--- src/rtl/mem_arb_pkg.sv ---
// Shared types and widths for the memory request arbiter and its memory-controller side.
package mem_arb_pkg;

  localparam int ADDR_W   = 64;
  localparam int BLOCK_W  = 256;
  localparam int OFFSET_W = 5;

  typedef enum logic [2:0] {
    ST_IDLE,
    ST_ISSUE,
    ST_WAIT_ENGAGE,
    ST_WAIT_DONE,
    ST_RESPOND
  } state_t;

  typedef enum logic {
    GRANT_I = 1'b0,
    GRANT_D = 1'b1
  } grant_t;

endpackage

--- src/rtl/rr_picker2.sv ---
// Two-way round-robin pick between icache and dcache requests.
module rr_picker2
  import mem_arb_pkg::*;
(
  input  logic   i_req,
  input  logic   d_req,
  input  grant_t last_grant,
  output logic   pick_vld,
  output grant_t pick
);

  // On a tie the side not served last wins; otherwise the lone requester wins.
  always_comb begin
    pick_vld = i_req | d_req;
    pick     = GRANT_I;
    if (i_req && d_req)
      pick = (last_grant == GRANT_I) ? GRANT_D : GRANT_I;
    else if (d_req)
      pick = GRANT_D;
  end

endmodule

--- src/rtl/mem_request_arbiter.sv ---
// Single-outstanding arbiter from icache/dcache miss paths onto the memory controller port.
module mem_request_arbiter
  import mem_arb_pkg::*;
#(
  parameter int addressSize   = ADDR_W,
  parameter int blockSize     = BLOCK_W,
  parameter int offsetSize    = OFFSET_W,
  parameter int timeoutCycles = 1024
) (
  input  logic                   clock_i,
  input  logic                   reset_i,
  input  logic                   iReq_i,
  input  logic [addressSize-1:0] iAddress_i,
  output logic                   iReady_o,
  output logic [blockSize-1:0]   iBlock_o,
  output logic [addressSize-1:0] iBlockAddress_o,
  output logic                   iBlockValid_o,
  input  logic                   dReq_i,
  input  logic [addressSize-1:0] dAddress_i,
  input  logic [blockSize-1:0]   dData_i,
  input  logic                   dIsWrite_i,
  output logic                   dReady_o,
  output logic [blockSize-1:0]   dBlock_o,
  output logic [addressSize-1:0] dBlockAddress_o,
  output logic                   dBlockValid_o,
  output logic                   dWriteDone_o,
  output logic [addressSize-1:0] mcuAddress_o,
  output logic [blockSize-1:0]   mcuData_o,
  output logic                   mcuIsWrite_o,
  output logic                   mcuRequestEnable_o,
  input  logic [blockSize-1:0]   mcuBlock_i,
  input  logic [addressSize-1:0] mcuBlockAddress_i,
  input  logic                   mcuBlockOutEnable_i,
  input  logic                   mcuMemoryEngaged_i,
  output logic                   timeoutError_o
);

  // One spare bit so the count can pass the last value when engage lands on expiry.
  localparam int CNT_W = $clog2(timeoutCycles) + 1;
  localparam logic [CNT_W-1:0] CNT_LAST = CNT_W'(timeoutCycles - 1);
  localparam logic [addressSize-1:0] OFF_MASK = addressSize'((64'd1 << offsetSize) - 64'd1);

  state_t                 state_q, state_d;
  grant_t                 last_q, last_d;
  grant_t                 gnt_q, gnt_d;
  logic [addressSize-1:0] addr_q, addr_d;
  logic [blockSize-1:0]   data_q, data_d;
  logic                   wr_q, wr_d;
  logic [blockSize-1:0]   block_q, block_d;
  logic [CNT_W-1:0]       cnt_q, cnt_d;
  logic                   err_q, err_d;

  logic   pick_vld;
  grant_t pick;
  logic   addr_hit;
  logic   expire;

  rr_picker2 u_pick (
    .i_req      (iReq_i),
    .d_req      (dReq_i),
    .last_grant (last_q),
    .pick_vld   (pick_vld),
    .pick       (pick)
  );

  // Block-address compare ignores the byte offset within the block.
  assign addr_hit = (((mcuBlockAddress_i ^ addr_q) & ~OFF_MASK) == '0);
  assign expire   = (cnt_q >= CNT_LAST);

  // Next-state, latches and timeout; completion is checked before expiry so it wins.
  always_comb begin
    state_d = state_q;
    last_d  = last_q;
    gnt_d   = gnt_q;
    addr_d  = addr_q;
    data_d  = data_q;
    wr_d    = wr_q;
    block_d = block_q;
    cnt_d   = cnt_q;
    err_d   = err_q;
    case (state_q)
      ST_IDLE: begin
        if (!mcuMemoryEngaged_i && pick_vld) begin
          gnt_d   = pick;
          addr_d  = (pick == GRANT_D) ? dAddress_i : iAddress_i;
          data_d  = (pick == GRANT_D) ? dData_i : '0;
          wr_d    = (pick == GRANT_D) && dIsWrite_i;
          state_d = ST_ISSUE;
        end
      end
      ST_ISSUE: begin
        cnt_d   = '0;
        state_d = ST_WAIT_ENGAGE;
      end
      ST_WAIT_ENGAGE: begin
        if (mcuMemoryEngaged_i) begin
          cnt_d   = cnt_q + 1'b1;
          state_d = ST_WAIT_DONE;
        end else if (expire) begin
          err_d   = 1'b1;
          state_d = ST_IDLE;
        end else begin
          cnt_d = cnt_q + 1'b1;
        end
      end
      ST_WAIT_DONE: begin
        if (wr_q ? !mcuMemoryEngaged_i : (mcuBlockOutEnable_i && addr_hit)) begin
          if (!wr_q) block_d = mcuBlock_i;
          state_d = ST_RESPOND;
        end else if (expire) begin
          err_d   = 1'b1;
          state_d = ST_IDLE;
        end else begin
          cnt_d = cnt_q + 1'b1;
        end
      end
      ST_RESPOND: begin
        last_d  = gnt_q;
        state_d = ST_IDLE;
      end
      default: state_d = ST_IDLE;
    endcase
  end

  // State and latch registers; reset drops any in-flight request.
  always_ff @(posedge clock_i) begin
    if (reset_i) begin
      state_q <= ST_IDLE;
      last_q  <= GRANT_I;
      gnt_q   <= GRANT_I;
      addr_q  <= '0;
      data_q  <= '0;
      wr_q    <= 1'b0;
      block_q <= '0;
      cnt_q   <= '0;
      err_q   <= 1'b0;
    end else begin
      state_q <= state_d;
      last_q  <= last_d;
      gnt_q   <= gnt_d;
      addr_q  <= addr_d;
      data_q  <= data_d;
      wr_q    <= wr_d;
      block_q <= block_d;
      cnt_q   <= cnt_d;
      err_q   <= err_d;
    end
  end

  assign mcuRequestEnable_o = (state_q == ST_ISSUE);
  assign iReady_o           = (state_q == ST_ISSUE) && (gnt_q == GRANT_I);
  assign dReady_o           = (state_q == ST_ISSUE) && (gnt_q == GRANT_D);
  assign mcuAddress_o       = addr_q;
  assign mcuData_o          = data_q;
  assign mcuIsWrite_o       = wr_q;

  assign iBlockValid_o   = (state_q == ST_RESPOND) && (gnt_q == GRANT_I);
  assign dBlockValid_o   = (state_q == ST_RESPOND) && (gnt_q == GRANT_D) && !wr_q;
  assign dWriteDone_o    = (state_q == ST_RESPOND) && (gnt_q == GRANT_D) && wr_q;
  assign iBlock_o        = block_q;
  assign dBlock_o        = block_q;
  assign iBlockAddress_o = addr_q;
  assign dBlockAddress_o = addr_q;
  assign timeoutError_o  = err_q;

endmodule

--- config.mk ---
export PLATFORM = ihp-sg13g2
export DESIGN_NAME = mem_request_arbiter
export DESIGN_NICKNAME = d
export VERILOG_FILES = /design/src/rtl/mem_arb_pkg.sv /design/src/rtl/rr_picker2.sv /design/src/rtl/mem_request_arbiter.sv
export SDC_FILE = /design/constraint.sdc
export NUM_CORES = 1
export LEC_CHECK = 0
export ABC_AREA = 1
export BUFFER_PORTS_ARGS = -buffer_cell sg13g2_buf_2
export CORE_AREA = 18 18 549 552
export DETAILED_ROUTE_END_ITERATION = 7
export DIE_AREA = 0 0 567 570
export SLEW_MARGIN = 0
export SYNTH_ARGS = -nofsm -noshare
export SYNTH_HDL_FRONTEND = slang
export SYNTH_SLANG_ARGS = --single-unit
export TNS_END_PERCENT = 100
--- constraint.sdc ---
create_clock -name clock_i -period 3.5 [get_ports clock_i]
set_input_delay 0.525 -clock clock_i [delete_from_list [all_inputs] [get_ports clock_i]]
set_output_delay 0.525 -clock clock_i [all_outputs]
set_load 0.01 [all_outputs]
After elaboration in Yosys (flattened, before gate mapping)
Cells that the tools add are included.

Register bits: 594. Bits of input ports: 711. Output and inout port bits: 968. Logic and storage cells: 61.

Add/sub/neg operators: 1. Order comparisons: 1. Eq/ne operators: 7. Multiplexer cells: 19. Bitwise operators: 4. Reductions and logical operators: 20.

Operator list (count): 256-bit two-way mux (1); 64-bit logical NOT (1); 64-bit two-way mux (1); 64-bit bitwise XOR (1); 11-bit two-way mux (3); 11-bit one-hot mux with 3 select lines (1); 3-bit two-way mux (4); 3-bit one-hot mux with 4 select lines (1); 11-bit by 1-bit adder with 11-bit output, second input constant (1); 11-bit by 10-bit >= comparator with 1-bit output, second input constant (1); 1-bit logical AND (10); 1-bit two-way mux (7); 3-bit by 2-bit == test with 1-bit output, second input constant (2); 2-bit != test, second input constant (3); 3-bit AND reduction (2); 2-bit AND reduction (2); 3-bit by 1-bit == test with 1-bit output, second input constant (1); 3-bit == test, second input constant (1); 3-bit logical NOT (1); 3-bit nonzero test (1); 1-bit logical NOT (2); 1-bit NOT (2); 1-bit one-hot mux with 2 select lines (1); 2-bit nonzero test (1); 1-bit OR (1).

Longest topological paths before layout
Gate-level depths: netlist of run 1.

Depth in word-level cells: 6. Mapped depth: 16. Depth with buffers taken out: 15.

Hierarchy
Synthesis of run 1 repeated with hierarchy kept, for this count alone.

Cells, all modules: 3239. Area, all modules: 51479.2 um^2.

By module, submodules not included: mem_request_arbiter (instances 1, cells each 3236, area each 51444.7 um^2, sequential area each 29099.3 um^2); rr_picker2 (instances 1, cells each 3, area each 34.5 um^2, sequential area each 0.0 um^2).

Worst setup path after synthesis of run 1
Ideal clock, no wire load.

Kind: input-to-reg. From: in mcuBlockAddress_i[56]. To: reg block_q[100], in the netlist dBlock_o[100]. Setup time: 0.126 ns. Data arrival time: 1.438 ns. Required time: 3.374 ns. Slack: 1.936 ns. Cell stages on the path: 16. Path buffers: 3. Path through: inv_1 nand2_1 nand2_1 nor2_1 nand2_1 nor2_1 nand2_1 nor2_1 nand2_1 inv_2 nand2_1 buf_2 buf_4 buf_2 nor2_1 nor3_1.

Word-level cells in the longest chain between the ends: 5.

Ends and longest elaborated chain: from (decl) (RTL line mem_request_arbiter.sv:32) `input logic [addressSize-1:0] mcuBlockAddress_i,`; 64-bit bitwise XOR (RTL line mem_request_arbiter.sv:67) `assign addr_hit = (((mcuBlockAddress_i ^ addr_q) & ~OFF_MASK) == '0);`; 64-bit logical NOT (RTL line mem_request_arbiter.sv:67); 1-bit logical AND (RTL line mem_request_arbiter.sv:107) `if (wr_q ? !mcuMemoryEngaged_i : (mcuBlockOutEnable_i && addr_hit)) begin`; 1-bit two-way mux (RTL line mem_request_arbiter.sv:107); 3-bit AND reduction (no line); to (signal assigned) (RTL line mem_request_arbiter.sv:144) `block_q <= block_d;`; to (decl) (RTL line mem_request_arbiter.sv:49) `logic [blockSize-1:0] block_q, block_d;`.

Every way passes these cells. A chain may end at the register's enable or synchronous reset.

Worst setup path after layout of run 1
From: reg addr_q[35], in the netlist dBlockAddress_o[35]. To: reg block_q[202], in the netlist dBlock_o[202].

Word-level cells in the longest chain between the ends: 5.

Ends and longest elaborated chain: from (decl) (RTL line mem_request_arbiter.sv:46) `logic [addressSize-1:0] addr_q, addr_d;`; from (signal assigned) (RTL line mem_request_arbiter.sv:141) `addr_q <= addr_d;`; 64-bit bitwise XOR (RTL line mem_request_arbiter.sv:67); 64-bit logical NOT (RTL line mem_request_arbiter.sv:67); 1-bit logical AND (RTL line mem_request_arbiter.sv:107); 1-bit two-way mux (RTL line mem_request_arbiter.sv:107); 3-bit AND reduction (no line).

Every way passes these cells.

==> results.txt, run 1 <==
----------------------------------------------------
[Floorplan]
  Cell row count ... 141
  Number of well taps ... 0
  Area of the placeable core ... 283000 µm²
  Die span in y ... ~570 µm
  Starting density of the core ... roughly 18%
  Die Width ... 567 µm
  Ports ... approximately 1700
  Overall die area ... around 320000 µm²

[Place]
  GP Congestion ... 0.696
  Total of buffers placed on input and output ports ... about 1700
  Post-Place Worst Slack ... roughly 250 ps
  Placed insts ... 5153
  Placed instance area ... between 60000 and 70000 µm²
  Placed wire-length estimate ... 264 mm

[Clocking]
  CTS Buf Count ... between 90 and 100
  # resized after CTS ... 0
  Post-cts hold buffer count ... 0
  Cell at the root of the clock tree ... sg13g2_buf_16
  TritonCTS clock tree ... built
  Clock sink count ... around 590
  Clock transition at path regs ... around 30 ps
  Htree depth ... 4
  Setup Buffers After CTS ... 0
  Maximum clock path buffer count ... 3
  Later-pin clock latency in the skew report ... ~400 ps

[Yosys]
  Count of distinct cell types in the synthesized netlist ... 28
  Post-synth design cell area ... 50800 µm²
  Biggest area consumer among synthesized cells ... sg13g2_dfrbpq_1
  Part of the Yosys area used for sequential elements ... 57.3%
  Synthesized instance count ... between 3000 and 4000
  Commonest cells in the netlist ... sg13g2_dfrbpq_1 (594), sg13g2_nor2_1 (586), sg13g2_buf_1 (502)
  Post-synth top area share ... 57.3%
  Syn. warnings ... 1
  Post-Synthesis Mean Instance Area ... 16.1 µm²
  Cell with the most instances after synthesis ... sg13g2_dfrbpq_1
  Top area cells in the synthesized netlist ... sg13g2_dfrbpq_1 (57%), sg13g2_nor2_1 (8.4%), sg13g2_buf_1 (7.2%)
  Main flop type after synthesis ... sg13g2_dfrbpq_1
  Total of flip-flops plus latches after synthesis ... a little under 600

[STA]
  Final period utilization ... 84.4%
  Slew of the pin with the lowest slew margin ... between 900 and 1000 ps
  Final hold vios ... 0
  RSZ-0062 raised after global routing ... false
  Max-fanout violation count ... 1
  Post-layout minimum cycle time ... a little under 3000 ps
  Setup TNS ... 0 ps
  Relative slew margins ... between 60% and 70%
  Final setup margin ... 544 ps
  Max Clk Rate ... 338 MHz
  Clock skew after layout ... 53.9 ps
  Endpoints failing setup ... 0
  Final Slew Violations ... 0

[Power and ir drop]
  Logic gate share of total power ... 9.6%
  Cell Int Power ... about 14 mW
  Switching power of the nets ... about 3.6 mW
  Clk network pwr share ... 35.5%
  Switching share of power ... 20.0%
  Power, Total ... 17.8 mW
  Static leakage power ... ~14000 nW
  Share of power burned in registers ... a little over half
  Peak supply drop ... about 0.0057 V
  P per Cell Area ... approximately 250 nW/µm²

[Routing]
  Remaining design rule violation count ... 0
  Via-to-Cell Ratio ... about 5.8
  Number of optimization iterations in the first detailed-route pass ... 5
  Total number of vias ... approximately 30000
  Average wire per standard cell ... ~56 µm
  Count of routing violations after the opening detailed-route iteration ... ~2300
  Number of routed nets with antenna violations ... 0
  Aggregate routed wire length ... 292 mm

[Worst hold path]
  Tightest Hold Check Type ... reg2reg

[Global routing]
  Via count of the first global-routing pass ... about 30000
  Global-route usage over all layers ... about 11%
  Largest net degree at the start of global routing ... 17
  Initial antenna violation count ... 46
  Global-route wire length before repair ... around 360 mm
  Overflow left after global routing ... 0

[Setup path]
  Crit path required time ... roughly 3700 ps
  Highest fanout seen on the critical path ... 8
  Capturing element type of the critical path ... flip-flop
  Startpoint types ... flip-flop
  Arrival time of the worst setup path ... roughly 3200 ps
  Worst Path Class, Setup ... reg2reg

[Run status]
  Outcome ... finished, violations left
  Failing checks ... max-fanout violations

[Final layout]
  Final Instance Area ... 72400 µm²
  Post-layout nets ... a little under 6000
  Filler cells ... roughly 20000
  Proportion of layout cells with a drive suffix above 1 ... a little over a third
  Non-filler instance count after layout ... 5253
  Area overhead of the layout relative to synthesis ... 42.6%

[Run]
  Number of maximum-capacitance constraint violations ... 0

----------------------------------------------------
-- cell type report --
type	instances	area, µm²	share of cell area, %
Inverter	89	495	0.684
Timing Repair Buffer	2047	18000	24.9
Clock buffer	98	4450	6.14
Tie cell	594	4310	5.95
Sequential cell	594	29100	40.2
Antenna cell	2	10.9	0.0150
Multi-Input combinational cell	1829	16000	22.1
-- stage by stage --
step | hold slack [ps] | utilization, %
2_1_floorplan | 272 | -
3_3_place_gp | 287 | 24.0
3_5_place_dp | 292 | 24.0
4_1_cts | 155 | 25.6
5_1_grt | 96.1 | 25.6
6_report | 297 | 25.6
-- state kept, by name (all words and copies together), names as in the netlist, 3 cells and up --
register         count
cnt_q               11
dBlockAddress_o     64
dBlock_o           256
mcuData_o          256
state_q              3
-- worst max-delay path, stage by stage (launching register included) --
cell	delay, ps
sg13g2_dfrbpq_1	360
sg13g2_xnor2_1	160
sg13g2_nand2_1	70
sg13g2_nor2_1	230
sg13g2_nand3_1	250
sg13g2_nor2_1	100
sg13g2_nand2_1	230
sg13g2_inv_2	280
sg13g2_buf_2	180
sg13g2_buf_1	180
sg13g2_buf_1	210
sg13g2_buf_1	160
sg13g2_buf_1	190
sg13g2_a21oi_1	120
sg13g2_nor3_1	90
-- routing by layer --
layer	global-route usage, %	share of wire [%]	up-vias	routed length, µm
Metal2	24.9	48	14600	139000
Metal4	0.982	4.8	129	14000
Metal5	0.493	1.4	-	4180
Metal1	-	-	14400	-
Metal3	18.7	46	1214	134000
-- final timing paths --
kind / start / end / slack [ps] / depth (start not counted)
max: dBlockAddress_o[35]$_SDFFE_PP0P_ / dBlock_o[202]$_SDFFE_PP0P_ / 540 / 14
min reg2reg: dBlock_o[43]$_SDFFE_PP0P_ / dBlock_o[43]$_SDFFE_PP0P_ / 300 / 2
min: dBlock_o[43]$_SDFFE_PP0P_ / dBlock_o[43]$_SDFFE_PP0P_ / 300 / 2
max reg2reg: dBlockAddress_o[35]$_SDFFE_PP0P_ / dBlock_o[202]$_SDFFE_PP0P_ / 540 / 14
-- layout by cell type (no fill, tap or decap) --
master / netlist / final
sg13g2_buf_16: 0 / 98
sg13g2_xnor2_1: 14 / 14
sg13g2_o21ai_1: 35 / 35
sg13g2_nor4_1: 1 / 1
sg13g2_inv_4: 1 / 1
sg13g2_a21oi_2: 6 / 6
sg13g2_buf_1: 502 / 345
sg13g2_nor2_2: 6 / 6
sg13g2_nand2_1: 208 / 208
sg13g2_a21oi_1: 357 / 357
sg13g2_nor3_2: 2 / 2
sg13g2_a22oi_1: 258 / 258
sg13g2_xor2_1: 3 / 3
sg13g2_antennanp: 0 / 2
sg13g2_a21o_1: 3 / 3
sg13g2_dfrbpq_1: 594 / 594
sg13g2_nor2_1: 586 / 586
sg13g2_inv_1: 85 / 85
sg13g2_inv_2: 3 / 3
sg13g2_tiehi: 1 / 594
sg13g2_nor3_1: 260 / 260
sg13g2_buf_4: 42 / 2
sg13g2_buf_2: 84 / 1696
sg13g2_nand3_1: 12 / 12
sg13g2_nand2_2: 7 / 7
sg13g2_nor2b_1: 4 / 4
sg13g2_a221oi_1: 42 / 42
sg13g2_nand2b_1: 24 / 24
sg13g2_buf_8: 5 / 4
sg13g2_and3_1: 1 / 1
-- power by group through the flow --
| stage | registers, mW | logic, mW | clock network [mW] |
|---|---|---|---|
| after floorplan | 9.72 | 0.705 | 0 |
| after global placement | 9.82 | 1.69 | 0 |
| after detailed placement | 9.83 | 1.69 | 0 |
| after CTS | 9.76 | 1.70 | 6.32 |
| after global routing | 9.78 | 1.86 | 6.60 |
| final | 9.76 | 1.71 | 6.31 |
-- cells by family after synthesis --
family | count (synthesis) | synth area share (%)
AND/OR/NAND/NOR | 1111 | 17.1
buffers and inverters | 722 | 11.1
AO/OA/AOI/OAI | 701 | 14.0
flip-flops | 594 | 57.3
XOR/XNOR | 17 | 0.486
other | 1 | 0.0143
No activity file was read; power rests on OpenSTA's default activity.
==> inputs of run 2 (changes only) <==
Settings changed: ABC_AREA 1 to 0, CORE_AREA 18 18 549 552 to 18 18 558 561, DIE_AREA 0 0 567 570 to 0 0 576 579.
Clock period 3.5 ns to 2.8 ns, I/O delays scaled along.
==> run 2 against run 1 <==
The flow still finishes with violations (max-fanout violations). Clock skew fell by 30 ps. Clock power rose by 26%. Highest routed layer unchanged. Maximum frequency rose by 20%.
==> results.txt, run 2 <==
----------------------------------------------------
[Power and ir drop]
  Static leakage power ... 13900 nW (+2.4%)
  P per Cell Area ... 289 nW/µm² (+18%)
  Peak supply drop ... 0.00706 V (+24%)

[Final layout]
  Proportion of layout cells with a drive suffix above 1 ... 42.9% (+8.1 points)
  Area overhead of the layout relative to synthesis ... 37.7%
  Highest-count cells in the layout ignoring fill and taps ... sg13g2_buf_2 (1720), sg13g2_tiehi (594), sg13g2_dfrbpq_1 (592)
  Post-layout nets ... 6163 (+3.4%)
  Leading cell type in the layout, fill and taps excluded ... sg13g2_buf_2
  Filler cells ... 19900 (+2.3%)

[Worst hold path]
  Endpoint of the worst hold path ... dBlock_o[93]$_SDFFE_PP0P_
  HP Start ... mcuBlock_i[93]
  Cell count of the worst hold path ... 3 (+1)
  Tightest Hold Check Type ... in2reg

[Setup path]
  Capturing element type of the critical path ... flip-flop
  Count of cells along the worst register-to-register path ... 11 (-3)
  Register-to-register path setup slack ... 350 ps (-200 ps)
  Cell mode on critical path ... sg13g2_buf_2
  Reg2reg end ... dBlock_o[234]$_SDFFE_PP0P_
  Startpoint types ... flip-flop
  Cells traversed along the worst timing path ... xnor2_1 -> nand4_1 -> nor3_2 -> nand4_1 -> nor4_2 -> buf_8 -> buf_2 -> buf_2 -> buf_2 -> nand2_2 -> a21oi_2
  Crit path required time ... 3030 ps (-710 ps)
  Highest fanout seen on the critical path ... 8 (unchanged)
  Cell with the largest stage delay on the worst path ... sg13g2_nand4_1
  Sum of buffers and inverters on the critical path ... 4 (-2)
  Biggest cell delay along the critical path ... 280 ps (-80 ps)
  Top Family by Delay on Critical Path ... simple AND/OR/NAND/NOR gates
  R2R Path Start ... dBlockAddress_o[56]$_SDFFE_PP0P_
  Arrival time of the worst setup path ... 2680 ps (-510 ps)
  Worst Path Class, Setup ... reg2reg

[Global routing]
  Via count of the first global-routing pass ... 31200 (+2.9%)
  Global-route usage over all layers ... 10.1% (-0.99 points)
  Global-route wire length before repair ... 349 mm (-4.2%)
  Overflow left after global routing ... 0 (unchanged)
  Initial antenna violation count ... 30 (-35%)
  Largest net degree at the start of global routing ... 17 (unchanged)

[Yosys]
  Commonest cells in the netlist ... sg13g2_dfrbpq_1 (594), sg13g2_nand2_1 (542), sg13g2_buf_1 (524)
  Main flop type after synthesis ... sg13g2_dfrbpq_1
  Biggest area consumer among synthesized cells ... sg13g2_dfrbpq_1
  Total of flip-flops plus latches after synthesis ... 594 (unchanged)
  Cell with the most instances after synthesis ... sg13g2_dfrbpq_1
  Count of distinct cell types in the synthesized netlist ... 35 (+25%)
  Post-Synthesis Mean Instance Area ... 16.8 µm² (+4.3%)
  Synthesized instance count ... 3313 (+5.3%)
  Post-synth top area share ... 52.2% (-5.1 points)
  Syn. warnings ... 1 (unchanged)
  Part of the Yosys area used for sequential elements ... 52.2% (-5.1 points)
  Post-synth design cell area ... 55700 µm² (+9.8%)
  Top area cells in the synthesized netlist ... sg13g2_dfrbpq_1 (52%), sg13g2_nand2_1 (7.1%), sg13g2_buf_1 (6.8%)

[Floorplan]
  Ports ... 1679 (unchanged)
  Starting density of the core ... 19.1% (+1.2 points)
  Cell row count ... 143 (+1.4%)
  Die span in y ... 579 µm (+1.6%)
  Number of well taps ... 0 (unchanged)
  Overall die area ... 334000 µm² (+3.2%)
  Die Width ... 576 µm (+1.6%)
  Area of the placeable core ... 292000 µm² (+3.2%)

[Clocking]
  TritonCTS clock tree ... built
  Clock sink count ... 594 (unchanged)
  Setup Buffers After CTS ... 0 (unchanged)
  Maximum clock path buffer count ... 3 (unchanged)
  Post-cts hold buffer count ... 0 (unchanged)
  Htree depth ... 4 (unchanged)
  Cell at the root of the clock tree ... sg13g2_buf_16
  Clock transition at path regs ... 30 ps (about the same)
  CTS Buf Count ... 92 (unchanged)
  Later-pin clock latency in the skew report ... 370 ps (-20 ps)

[STA]
  Setup TNS ... 0 ps (unchanged)
  Final setup margin ... 347 ps (-197 ps)
  Final hold vios ... 0 (unchanged)
  Slew of the pin with the lowest slew margin ... 815 ps (-147 ps)
  Post-layout minimum cycle time ... 2450 ps (-503 ps)
  Final Slew Violations ... 0 (unchanged)
  RSZ-0062 raised after global routing ... false
  Max-fanout violation count ... 2 (+1)
  Final period utilization ... 87.6% (+3.2 points)
  Endpoints failing setup ... 0 (unchanged)
  Max Clk Rate ... 408 MHz (+20%)
  Relative slew margins ... 67.5% (+5.9 points)
  Clock skew after layout ... 24.1 ps (-29.8 ps)

[Routing]
  Total number of vias ... 31300 (+3.2%)
  Number of optimization iterations in the first detailed-route pass ... 5 (unchanged)
  Number of routed nets with antenna violations ... 0 (unchanged)
  Average wire per standard cell ... 50.0 µm (-9.9%)
  Remaining design rule violation count ... 0 (unchanged)
  Count of routing violations after the opening detailed-route iteration ... 2579 (+14%)
  Aggregate routed wire length ... 273 mm (-6.2%)
  Via-to-Cell Ratio ... 5.73 (-0.84%)

[Run]
  Number of maximum-capacitance constraint violations ... 0 (unchanged)

[Run status]
  Outcome ... finished, violations left
  Failing checks ... max-fanout violations

[Place]
  GP Congestion ... 0.710 (+2.0%)
  Placed wire-length estimate ... 244 mm (-7.6%)
  Post-Place Worst Slack ... 41.5 ps (-213 ps)
  Total of buffers placed on input and output ports ... 1673 (unchanged)

----------------------------------------------------
run 2: cell types whose count changed after synthesis, sizes merged, moves of 29 or more:
cell    change
nand2b     +40
mux2       +64
nor2      -438
nand2     +568
nand4      +29
a21oi     +169
a221oi     -33
nor3      -188
inv        -68
nand3     +251
a22oi     -252
run 2: routing by layer:
metal   GRT usage [%]  wire length, µm  part of all wire (%)  vias up
Metal5          0.189             1650                  0.60        -
Metal4           1.20            16200                   5.9       54
Metal3           16.3           121000                    44     1163
Metal2           23.7           135000                    49    15300
Metal1              -                -                     -    14800
run 2: final cells by class:
cell class	instances	area [µm²]	area share, %
inverter	21	114	0.149
multi-input combinational	2058	20100	26.2
clock inverter	2	12.7	0.0165
tie	594	4310	5.62
timing repair buffer	2091	18600	24.2
sequential	594	29100	37.9
clock buffer	98	4420	5.76
antenna	11	59.9	0.0780
run 2: worst max-delay path by stage:
stage                                      from                          to  slack [ps]  cells after the start
2_1_floorplan              mcuBlockAddress_i[9]  dBlock_o[115]$_SDFFE_PP0P_        1110                     11
3_5_place_dp              mcuBlockAddress_i[56]  dBlock_o[153]$_SDFFE_PP0P_          40                     13
6_report       dBlockAddress_o[56]$_SDFFE_PP0P_  dBlock_o[234]$_SDFFE_PP0P_         350                     11
3_3_place_gp              mcuBlockAddress_i[56]   dBlock_o[34]$_SDFFE_PP0P_          30                     12
5_1_grt        dBlockAddress_o[63]$_SDFFE_PP0P_  dBlock_o[125]$_SDFFE_PP0P_          10                     12
4_1_cts        dBlockAddress_o[56]$_SDFFE_PP0P_  dBlock_o[123]$_SDFFE_PP0P_          80                     12
run 2: worst reg2reg max path, stage by stage (launching register included):
cell and delay [ps]:
sg13g2_dfrbpq_2 240, sg13g2_xnor2_1 240, sg13g2_nand4_1 280, sg13g2_nor3_2 190, sg13g2_nand4_1 240, sg13g2_nor4_2 250, sg13g2_buf_8 190, sg13g2_buf_2 160
sg13g2_buf_2 180, sg13g2_buf_2 180, sg13g2_nand2_2 90, sg13g2_a21oi_2 70
run 2: cells by family after synthesis:
kind of cell | share of synthesized area [%]
AO/OA/AOI/OAI | 11.7
XOR/XNOR | 0.703
buffers and inverters | 11.6
flip-flops | 52.2
multiplexers | 2.08
other | 0.0130
AND/OR/NAND/NOR | 21.6
run 2: report_power, final:
group | switching [mW] | internal, mW
registers | 0.239 | 11.9
logic | 1.33 | 0.851
clock network | 2.86 | 5.06
total | 4.42 | 17.8
run 2: repair_timing:
action | CTS | global route
setup endpoints to repair | 0 | 33
endpoints found under the hold margin | 0 | 0
resized for setup | 0 | 3
run 2: stage by stage:
stage | total power, mW | utilization [%] | hold WS, ps | std cells | instance area, µm²
3_3_place_gp | 14.3 | 24.8 | 284 | 5356 | 72300
4_1_cts | 22.2 | 26.3 | 36.7 | 5458 | 76700
3_5_place_dp | 14.3 | 24.8 | 285 | 5358 | 72300
6_report | 22.2 | 26.3 | 224 | 5469 | 76800
2_1_floorplan | 13.0 | - | 271 | 3906 | 60000
5_1_grt | 22.8 | 26.3 | 19.7 | 5464 | 76700
